<file path="config.mk">
export PLATFORM = ihp-sg13g2
export DESIGN_NAME = div_seq_unit
export DESIGN_NICKNAME = d
export VERILOG_FILES = /design/src/rtl/div_seq_unit.sv
export SDC_FILE = /design/constraint.sdc
export NUM_CORES = 1
export LEC_CHECK = 0
export BUFFER_PORTS_ARGS = -buffer_cell sg13g2_buf_2
export CORE_MARGIN = 25
export CORE_UTILIZATION = 28
export DETAILED_ROUTE_END_ITERATION = 8
export GPL_TIMING_DRIVEN = 1
export MAX_ROUTING_LAYER = Metal4
export SYNTH_ARGS = -nofsm -noshare
export SYNTH_HDL_FRONTEND = slang
export SYNTH_SLANG_ARGS = --single-unit
</file>
<file path="constraint.sdc">
create_clock -name clk -period 4.4 [get_ports clk]
set_input_delay 0.88 -clock clk [delete_from_list [all_inputs] [get_ports clk]]
set_output_delay 0.88 -clock clk [all_outputs]
set_load 0.005 [all_outputs]
</file>
<file path="src/rtl/div_seq_unit.sv">
// Multicycle restoring shift-subtract divider for DIV/DIVU, MIPS truncating semantics.
// Optional define DIV_SEQ_UNSIGNED_EN adds the is_unsigned input for DIVU.
module div_seq_unit #(
   parameter int WIDTH = 32
) (
   input  logic             clk,
   input  logic             reset,
   input  logic             start,
   input  logic [WIDTH-1:0] dividend,
   input  logic [WIDTH-1:0] divisor,
`ifdef DIV_SEQ_UNSIGNED_EN
   input  logic             is_unsigned,
`endif
   output logic [WIDTH-1:0] quotient,
   output logic [WIDTH-1:0] remainder,
   output logic             busy,
   output logic             done,
   output logic             div_zero
);

   localparam int CW = (WIDTH > 1) ? $clog2(WIDTH) : 1;
   localparam logic [CW-1:0] LAST = CW'(WIDTH - 1);

   typedef enum logic [1:0] {
      S_IDLE,
      S_CALC,
      S_FIX,
      S_ZERO
   } state_t;

   state_t           state_q, state_d;
   logic [WIDTH-1:0] dvd_q, dvd_d;
   logic [WIDTH-1:0] dvs_q, dvs_d;
   logic [WIDTH-1:0] rem_q, rem_d;
   logic [CW-1:0]    cnt_q, cnt_d;
   logic             negq_q, negq_d;
   logic             negr_q, negr_d;
   logic [WIDTH-1:0] quot_q, quot_d;
   logic [WIDTH-1:0] remn_q, remn_d;
   logic             done_q, done_d;

   logic             uns;
   logic             a_neg;
   logic             b_neg;
   logic [WIDTH:0]   shift;
   logic [WIDTH:0]   trial;

`ifdef DIV_SEQ_UNSIGNED_EN
   assign uns = is_unsigned;
`else
   assign uns = 1'b0;
`endif

   assign a_neg = dividend[WIDTH-1] & ~uns;
   assign b_neg = divisor[WIDTH-1] & ~uns;

   // Partial remainder is WIDTH+1 bits: the shifted remainder plus the next dividend bit.
   assign shift = {rem_q, dvd_q[WIDTH-1]};
   assign trial = shift - {1'b0, dvs_q};

   always_comb begin
      state_d = state_q;
      dvd_d   = dvd_q;
      dvs_d   = dvs_q;
      rem_d   = rem_q;
      cnt_d   = cnt_q;
      negq_d  = negq_q;
      negr_d  = negr_q;
      quot_d  = quot_q;
      remn_d  = remn_q;
      done_d  = 1'b0;
      unique case (state_q)
         S_IDLE: begin
            if (start) begin
               if (divisor == '0) begin
                  state_d = S_ZERO;
               end else begin
                  dvd_d   = a_neg ? -dividend : dividend;
                  dvs_d   = b_neg ? -divisor : divisor;
                  negq_d  = a_neg ^ b_neg;
                  negr_d  = a_neg;
                  rem_d   = '0;
                  cnt_d   = '0;
                  state_d = S_CALC;
               end
            end
         end
         S_CALC: begin
            if (trial[WIDTH]) begin
               rem_d = shift[WIDTH-1:0];
               dvd_d = {dvd_q[WIDTH-2:0], 1'b0};
            end else begin
               rem_d = trial[WIDTH-1:0];
               dvd_d = {dvd_q[WIDTH-2:0], 1'b1};
            end
            cnt_d = cnt_q + 1'b1;
            if (cnt_q == LAST) begin
               state_d = S_FIX;
            end
         end
         S_FIX: begin
            quot_d  = negq_q ? -dvd_q : dvd_q;
            remn_d  = negr_q ? -rem_q : rem_q;
            done_d  = 1'b1;
            state_d = S_IDLE;
         end
         S_ZERO: begin
            state_d = S_IDLE;
         end
         default: begin
            state_d = S_IDLE;
         end
      endcase
   end

   always_ff @(posedge clk) begin
      if (reset) begin
         state_q <= S_IDLE;
         dvd_q   <= '0;
         dvs_q   <= '0;
         rem_q   <= '0;
         cnt_q   <= '0;
         negq_q  <= 1'b0;
         negr_q  <= 1'b0;
         quot_q  <= '0;
         remn_q  <= '0;
         done_q  <= 1'b0;
      end else begin
         state_q <= state_d;
         dvd_q   <= dvd_d;
         dvs_q   <= dvs_d;
         rem_q   <= rem_d;
         cnt_q   <= cnt_d;
         negq_q  <= negq_d;
         negr_q  <= negr_d;
         quot_q  <= quot_d;
         remn_q  <= remn_d;
         done_q  <= done_d;
      end
   end

   assign quotient  = quot_q;
   assign remainder = remn_q;
   assign busy      = (state_q == S_CALC) || (state_q == S_FIX);
   assign done      = done_q;
   assign div_zero  = (state_q == S_ZERO);

endmodule

</file>
* Word level (Yosys, flattened, before mapping) *
Cells that the tools add are included.

word-level totals
  register bits after elaboration = 170
  word-level logic and storage cells = 53
  ROM bits = 0
  latch bits = 0
  output and inout port bits = 67
  memory bits (writable) = 0
  memories = 0

cells by class
  magnitude comparators = 0
  reduce and logical (&&, ||, !) cells = 8
  div/mod/pow operators = 0
  add/subtract/negate cells = 6
  multiply operators = 0
  multiplexer cells = 20
  eq/ne operators = 7
  bitwise gates (word level) = 2
  shifts and indexed selects = 0

operators by type and width
  cell                                                                    number
  32-bit 2-to-1 mux                                                       9
  32-bit negator                                                          4
  32-bit case mux with 2 select lines                                     2
  33-bit by 32-bit subtractor with 33-bit output                          1
  32-bit logical NOT                                                      1
  5-bit 2-to-1 mux                                                        2
  5-bit case mux with 2 select lines                                      1
  2-bit 2-to-1 mux                                                        3
  2-bit != test (second input constant)                                   3
  2-bit case mux with 3 select lines                                      1
  3-bit AND reduction                                                     2
  5-bit by 1-bit adder with 5-bit output (second input constant)          1
  5-bit equality test (second input constant)                             1
  2-bit equality test (second input constant)                             2
  2-bit by 1-bit equality test with 1-bit output (second input constant)  1
  2-bit logical NOT                                                       1
  1-bit 2-to-1 mux                                                        2
  2-bit AND reduction                                                     1
  2-bit nonzero test                                                      1
  2-bit OR reduction                                                      1
  1-bit logical OR                                                        1
  1-bit NOT                                                               1
  1-bit bitwise XOR                                                       1

* Depth between registers and ports, before layout *
Gate-level depths: netlist of run 1.

  depth after elaboration = 5
  mapped depth = 17
  depth with buffers taken out = 11

* Worst setup path after synthesis of run 1 *
No wires, ideal clock.

  path type = input -> register
  from = in divisor[0]
  to = reg rem_q[29]
  path buffers = 5
  path slack = 1.519 ns
  setup time = 0.128 ns
  required time = 4.272 ns
  arrival = 2.753 ns
  cell stages on the path = 16
  path through = or4_1 -> buf_2 -> nor4_2 -> nand4_1 -> nor4_2 -> nand3b_1 -> buf_4 -> or4_1 -> buf_4 -> o21ai_1 -> nand2_1 -> buf_4 -> nor2_2 -> buf_8 -> nand2_1 -> o21ai_1

between the ends
  longest elaborated chain between the ends = 3

RTL lines
  element                               RTL line  text
  start, declared                       10        input logic [WIDTH-1:0] divisor,
  32-bit logical NOT                    75        if (divisor == '0) begin
  2-bit != test (no source line)        n/a
  3-bit AND reduction (no source line)  n/a
  end signal, assigned                  132       rem_q <= rem_d;
  end, declared                         34        logic [WIDTH-1:0] rem_q, rem_d;

Every way passes these cells.
A chain may end at the register's enable or synchronous reset.

* Worst setup path after layout of run 1 *
  from = in divisor[0]
  to = reg rem_q[5]

The elaborated chain is that of the path after synthesis.

==> metrics, run 1 <==
R2R Path Start=dvd_q[31]$_SDFFE_PP0P_; Buffers on Ports=133; Arr. time, crit path=3.51 ns; proportion of synthesized area in mux cells=0.0829%; pwr/cell area=195 nW/um^2; Final Non-Filler Cells=1943; vias in the first global route=11400; Iter 0 DRT Violations=580; Final Instance Area=26300 um^2; PostCTS Resize Cnt=0; IO Pins=134; RSZ-0062 raised after global routing=false; dpl hpwl=41200 um; CTS Buffer Depth=3; Metal3 Wirelength=21600 um; wire length of the first global-routing pass=76600 um; WP data required=4.56 ns; core area=77000 um^2; P&R area growth vs syn=20.1%; outcome=finished, violations left; Slowest-stage cell, CP=or4_1; overflow left after global routing=0; Fillers=5103; post-synthesis sequential area ratio=38.0%; largest net degree at the start of global routing=17; part of the cycle the worst path needs=76.1%; final-report max-slew violation count=0; post-synthesis cell area=21900 um^2; crit path time final=3.35 ns; Area after DPL=24000 um^2; Via Count=11200; TritonCTS clock tree=done; global placer's final weighted congestion=0.662; Cell Chain, Critical Path=buf_2 -> or4_1 -> nor4_2 -> nand4_1 -> nor4_2 -> nand3b_1 -> buf_1 -> or4_1 -> o21ai_1 -> nand2_1 -> nor2_2 -> buf_1 -> nand2_2 -> o21ai_1; # H-tree levels=5; WL/cell=25.7 um; f_max=299 MHz; simple-gate share of the synthesized area=29.8%; setup bufs post-CTS=0; hold_sp=remainder[27]$_SDFFE_PP0P_; worst vdd ir=0.00240 V; largest family of logic cells by synthesized area=simple AND/OR/NAND/NOR gates; Worst Path Max Fanout=8; CTS Sinks=170; WL Metal2=27300 um; crit path launch type=primary input; iteration count of the initial detailed-routing pass=6; Max Cap Viol=0; Hold Path Class=reg -> reg; DR vias/cell=5.74; number of diodes=0; Final Skew=0.00890 ns; die height=330 um; max-fanout violation count=1; Fin. Hold Viols=0; failing checks=max-fanout violations; Starting Density=28.5%; die area=109000 um^2; Yosys reg bits=170; Inst Count DP=1884; leakage=3280 nW; Die Wd=330 um; clk slew on worst S/H paths=0.02 ns; Cell Rows=73; cts bufs inserted=49; setup TNS=0 ns; top_reg_cell synth=dfrbpq_1; Mean Syn Cell Area=13.6 um^2; max incr delay on CP=0.29 ns; Yosys warning count=1; Gate Count Post-Synth=1610; crit path from=divisor[0]; Setup CP Type=in -> reg; DR WL Metal4=1110 um; Synth cell types=33; Worst-Skew Late Latency=0.30 ns; WL final=50000 um; share of cells above drive strength 1=11.2%; final count of negative-setup-slack endpoints=0; DRC violations left=0; initial antenna violation count=0; Rel. slew slack=80.4%; Hold Buf Count CTS=0; worst slew pin tran=0.491 ns; GRT Util Overall=8.27%; Nets=2002; xor and xnor area share after synthesis=11.9%; compound-gate portion of the synthesized area=13.7%; CTS root buf=buf_16; tap cells=0; Antenna Nets Post-Route=0; CP endpoint kind=flip-flop
## registers in the layout, indices dropped and copies added (netlist names), 2 cells and up
register	flops
rem_q	32
dvs_q	32
quotient	32
state_q	2
dvd_q	32
cnt_q	5
remainder	32
## logic make-up after synthesis
family,Yosys count
and+or+nand+nor,752
AOI/OAI and AO/OA,318
buffers and inverters,188
xor gates and xnor gates,180
DFF,170
muxes,1
other,1
## worst paths after layout
check	to	slack, ns	cells after the start
min	remainder[27]$_SDFFE_PP0P_	0.29	2
min reg2reg	remainder[27]$_SDFFE_PP0P_	0.29	2
max	rem_q[5]$_SDFFE_PP0P_	1.05	14
max reg2reg	rem_q[12]$_SDFFE_PP0P_	1.23	13
## through the flow
stage	setup slack, ns	hold WS [ns]	utilization [%]	total power, mW
after global placement	0.818	0.274	31.2	2.88
after floorplan	1.52	0.262	-	2.71
final	1.05	0.285	34.2	5.13
after CTS	1.04	0.289	34.2	5.15
after global routing	0.812	0.311	34.2	5.31
after detailed placement	0.724	0.278	31.2	2.90
## synthesized netlist by cell type (all sizes together) (6+ instances only)
cell	n	share of area, %
buf	149	5.4
nand4	15	0.75
nand3	28	1.2
and3	6	0.35
a21oi	111	4.6
and2	12	0.50
inv	39	0.97
nand3b	9	0.52
a221oi	9	0.60
xnor2	104	6.9
or2	34	1.4
nor2	179	5.9
nor2b	49	2.0
xor2	76	5.0
a22oi	10	0.50
nand2	218	7.7
a21o	11	0.64
o21ai	177	7.3
nor3	97	4.0
or4	18	1.2
nand2b	47	1.9
or3	12	0.70
nor4	27	1.6
dfrbpq	170	38
## cell type report
| cell class | count | area (um^2) | share of cell area [%] |
|---|---|---|---|
| clock buffers | 49 | 2220 | 8.45 |
| clock inverters | 10 | 54.4 | 0.207 |
| inverters | 39 | 212 | 0.807 |
| multi-input cells | 1251 | 12200 | 46.2 |
| flip-flops and latches | 170 | 8330 | 31.7 |
| tie cells | 170 | 1230 | 4.69 |
| repair buffers | 254 | 2090 | 7.96 |
## critical path: cells and delay by family
family | cells | cell delay, ns
compound gates | 2 | 0.34
buf+inv | 3 | 0.52
simple gates | 9 | 1.76
## power breakdown
group / switching, mW / internal (mW)
Combinational: 0.362 / 0.243
Sequential: 0.0688 / 2.21
Clock: 0.621 / 1.62
## layout by cell type, fill, tap and decap left out
cell type  instances
nand3b_1           9
nand2b_1          47
buf_16            49
or3_1             12
o21ai_1          177
nor4_2             5
inv_1             49
nand2_1          191
mux2_1             1
or4_1             18
and3_1             6
and4_1             1
a22oi_1           10
nor2b_1           49
buf_1            119
xor2_1            76
nand2_2           27
nor3_1            97
buf_2            134
a21oi_1          111
nor2_1           178
nand3_1           28
nor4_1            22
nand4_1           15
nor2_2             1
or2_1             34
and2_1            12
xnor2_1          104
buf_4              1
tiehi            170
a21o_1            11
dfrbpq_1         170
a221oi_1           9
## routing by layer
layer,vias up,GRT usage [%],part of all wire (%)
Metal1,5977,-,-
Metal2,4969,15.1,55
Metal3,216,9.36,43
Metal4,0,0.0827,2.2
Metal5,-,-,0
No activity file was read; power rests on OpenSTA's default activity.
==> inputs of run 2 (changes only) <==
- clock period: 4.4 -> 2.7 ns (I/O delays scaled with it)
==> metrics, run 2 (synthesis gave the netlist of run 1 again) <==
Worst-Skew Late Latency=0.29 ns; Buffers on Ports=133; Cell Rows=73; failing checks=max-fanout violations; DR vias/cell=5.71; Via Count=11400; cts bufs inserted=49; commonest non-fill, non-tap cell in the layout=nand2_1; worst slew pin tran=0.457 ns; clk slew on worst S/H paths=0.02 ns; Max Cap Viol=0; fin util=34.8%; Iter 0 DRT Violations=623; f_max=397 MHz; pwr/cell area=313 nW/um^2; CTS root buf=buf_16; crit path launch type=flip-flop; DRC violations left=0; Antenna Nets Post-Route=0; IO Pins=134; max-fanout violation count=1; pre-CTS WS=-0.0652 ns; wire length of the first global-routing pass=78000 um; WL final=50700 um; Inst Count DP=1929; iteration count of the initial detailed-routing pass=4; WL Metal2=27200 um; Slowest-stage cell, CP=a221oi_1; largest net degree at the start of global routing=17; max incr delay on CP=0.28 ns; die height=330 um; CP endpoint kind=flip-flop; GRT Util Overall=8.41%; WL/cell=25.5 um; outcome=finished, violations left; overflow left after global routing=0; Fillers=5090; setup TNS=0 ns; part of the cycle the worst path needs=93.4%; CTS Buffer Depth=3; total power=8.39 mW; Nets=2050; Hold Buf Count CTS=0; TritonCTS clock tree=done; Hold Path Class=reg -> reg; number of diodes=0; Starting Density=28.5%; final-report max-slew violation count=0; vias in the first global route=11700; initial antenna violation count=0; Final Instance Area=26800 um^2; Levels on crit path=16; Metal3 Wirelength=22400 um; CP bufs+invs=5; Setup CP Type=reg -> reg; Worst Hold Depth=2; P&R area growth vs syn=22.5%; die area=109000 um^2; Rel. slew slack=81.8%; # H-tree levels=5; share of cells above drive strength 1=11.9%; DR WL Metal4=1100 um; leakage=3250 nW; crit path time final=2.52 ns; Worst Path Max Fanout=8; dpl hpwl=41800 um; Final WS setup=0.179 ns; Final Non-Filler Cells=1991; Arr. time, crit path=2.69 ns; tap cells=0; Final Skew=0.0101 ns; reg2reg path depth=16; commonest non-fill, non-tap cells in the layout=nand2_1, nor2_1, o21ai_1; CTS Sinks=170; Final Hold Slack=0.284 ns; worst vdd ir=0.00285 V; Cell Chain, Critical Path=nand2b_1 -> a221oi_1 -> o21ai_1 -> a221oi_1 -> or3_1 -> a221oi_1 -> buf_2 -> buf_1 -> o21ai_1 -> nand4_1 -> buf_4 -> buf_4 -> buf_1 -> nor3_1 -> xnor2_1 -> o21ai_1; Fin. Hold Viols=0; WP data required=2.86 ns; Area after DPL=24500 um^2; core area=77000 um^2; global placer's final weighted congestion=0.665; final count of negative-setup-slack endpoints=0; Die Wd=330 um; crit-path leading delay family=compound AO/OA/AOI/OAI gates
==> run 2: cell types whose count changed in the layout (fill, tap and decap cells not counted) <==
cell	change
buf_4	+7
nor3_1	-1
buf_2	+6
buf_8	+5
nor4_1	-1
nor3_2	+1
buf_1	+30
nor4_2	+1
==> run 2: path summary, 6_finish.rpt <==
kind	start	end	slack (ns)
worst min-delay path	quotient[26]$_SDFFE_PP0P_	quotient[26]$_SDFFE_PP0P_	0.28
worst max-delay path	dvs_q[1]$_SDFFE_PP0P_	rem_q[1]$_SDFFE_PP0P_	0.18
worst min register to register	quotient[26]$_SDFFE_PP0P_	quotient[26]$_SDFFE_PP0P_	0.28
worst max register to register	dvs_q[1]$_SDFFE_PP0P_	rem_q[1]$_SDFFE_PP0P_	0.18
==> run 2: cell type report <==
cell class | count | area [um^2] | share of cell area (%)
clock inverters | 10 | 54.4 | 0.203
inverters | 39 | 212 | 0.792
flip-flops and latches | 170 | 8330 | 31.1
multi-input cells | 1251 | 12200 | 45.4
tie cells | 170 | 1230 | 4.60
repair buffers | 302 | 2590 | 9.64
clock buffers | 49 | 2220 | 8.29
==> run 2: tightest hold or removal path, cell delays in order, from the launching register on <==
cell	delay, ns
dfrbpq_1	0.17
nand2_1	0.04
o21ai_1	0.04
==> run 2: routing by layer <==
layer	part of all wire [%]	track usage, %	vias to the layer above
Metal2	54	14.9	5099
Metal4	2.2	0	0
Metal3	44	9.89	197
Metal1	-	-	6072
Metal5	0	-	-
==> run 2: power by group <==
group	switching [mW]	total, mW	internal (mW)
combinational	0.607	1.04	0.428
clock	1.00	3.64	2.64
sequential	0.109	3.71	3.60
total	1.72	8.39	6.67
==> run 2: what timing repair did <==
item / CTS / global route
setup buffers: 0 / 3
setup endpoints to repair: 0 / 13
gates resized for setup: 0 / 2
==> inputs of run 3 (changes only) <==
- CORE_UTILIZATION: 28 -> 40
- clock period: 2.7 -> 3.16 ns (I/O delays scaled with it)
==> metrics, run 3 (synthesis gave the netlist of run 1 again) <==
outcome=finished, violations left; failing checks=max-fanout violations; final-report max-slew violation count=0; max incr delay on CP=0.44 ns; P&R area growth vs syn=17.3%; vias in the first global route=11500; multi-input logic area=12200 um^2; share of cells above drive strength 1=11.4%; overflow left after global routing=0; setup TNS=0 ns; Fillers=3296; TritonCTS clock tree=done; Worst-Skew Late Latency=0.38 ns; Seq. cell area=8330 um^2; wire length of the first global-routing pass=74300 um; Die Wd=284 um; Starting Density=40.7%; Worst Path Max Fanout=8; commonest non-fill, non-tap cell in the layout=nand2_1; setup bufs post-CTS=0; max-fanout violation count=1; Nets=2012; part of the cycle the worst path needs=91.3%; Via Count=11200; iteration count of the initial detailed-routing pass=5; commonest non-fill, non-tap cells in the layout=nand2_1, nor2_1, o21ai_1; # H-tree levels=5; worst vdd ir=0.00421 V; Max Cap Viol=0; Hold Path Class=reg -> reg; DRC violations left=0; most used cell, CP=a221oi_1; final count of negative-setup-slack endpoints=0; CTS Sinks=170; total power=6.27 mW; Cell Rows=61; Cell Chain, Critical Path=nor2b_1 -> a221oi_1 -> o21ai_1 -> a221oi_1 -> or3_1 -> a221oi_1 -> a21o_1 -> nand4_1 -> buf_4 -> buf_1 -> buf_1 -> nor3_1 -> xnor2_1 -> o21ai_1; global placer's final weighted congestion=0.668; Final Skew=0.0146 ns; DR vias/cell=5.75; tap cells=0; WL final=47600 um; CP endpoint kind=flip-flop; pwr/cell area=244 nW/um^2; dpl hpwl=38400 um; GRT Util Overall=10.7%; core area=53800 um^2; Buffers on Ports=133; Hold Buf Count CTS=0; Rel. slew slack=78.1%; crit path time final=2.88 ns; initial antenna violation count=0; die area=80600 um^2; f_max=347 MHz; PostCTS Resize Cnt=0; Antenna Nets Post-Route=0; clk slew on worst S/H paths=0.03 ns; number of diodes=0; largest net degree at the start of global routing=17; leakage=1860 nW; crit path launch type=flip-flop; CTS root buf=buf_8; cts bufs inserted=49; worst slew pin tran=0.550 ns; RSZ-0062 raised after global routing=false; IO Pins=134; CTS Buffer Depth=3; Setup CP Type=reg -> reg; die height=284 um; WP data required=3.40 ns; Slowest-stage cell, CP=a221oi_1; Arr. time, crit path=3.12 ns; Fin. Hold Viols=0; Iter 0 DRT Violations=596; WL/cell=24.4 um
## run 3: changes by cell type in the layout (fill, tap and decap cells not counted), sizes merged
cell  delta
buf     -38
## run 3: layout make-up
| class | count | area share (%) |
|---|---|---|
| clock buffer | 49 | 5.86 |
| clock inverter | 10 | 0.212 |
| inverter | 39 | 0.827 |
| timing repair buffer | 264 | 8.54 |
| tie | 170 | 4.80 |
| sequential | 170 | 32.4 |
| multi-input combinational | 1251 | 47.3 |
## run 3: final timing paths
kind | endpoint | slack, ns | start | cells past startpoint
setup / recovery | rem_q[14]$_SDFFE_PP0P_ | 0.28 | dvd_q[31]$_SDFFE_PP0P_ | 14
hold / removal | quotient[28]$_SDFFE_PP0P_ | 0.29 | quotient[28]$_SDFFE_PP0P_ | 2
setup reg to reg | rem_q[14]$_SDFFE_PP0P_ | 0.28 | dvd_q[31]$_SDFFE_PP0P_ | 14
hold reg to reg | quotient[28]$_SDFFE_PP0P_ | 0.29 | quotient[28]$_SDFFE_PP0P_ | 2
## run 3: metrics by stage
stage	setup slack (ns)	utilization (%)	hold WS (ns)	cell area, um^2	std cells
floorplan	0.527	-	0.262	23100	1779
global placement	0.0867	44.9	0.275	24100	1894
detailed placement	0.0645	44.9	0.276	24100	1894
CTS	0.242	47.8	0.286	25700	1953
global route	0.000188	47.8	0.300	25700	1953
finish	0.275	47.8	0.286	25700	1953
## run 3: worst max-delay path: cells and delay by family (launching register included)
| family | cells | cell delay (ns) |
|---|---|---|
| compound gates | 6 | 1.28 |
| xor+xnor | 1 | 0.10 |
| buf+inv | 3 | 0.43 |
| flops | 1 | 0.23 |
| simple gates | 4 | 0.71 |
## run 3: per-layer routing
layer | vias to the layer above | wire, um | global-route usage (%)
Metal3 | 217 | 22100 | 13.0
Metal5 | - | 0 | -
Metal4 | 0 | 1110 | 0
Metal1 | 5983 | - | -
Metal2 | 5022 | 24400 | 18.4
## run 3: power by group
part	switching, mW	total [mW]	internal (mW)
logic	0.510	0.856	0.345
clock network	0.741	2.25	1.51
registers	0.0908	3.16	3.07
total	1.34	6.27	4.93
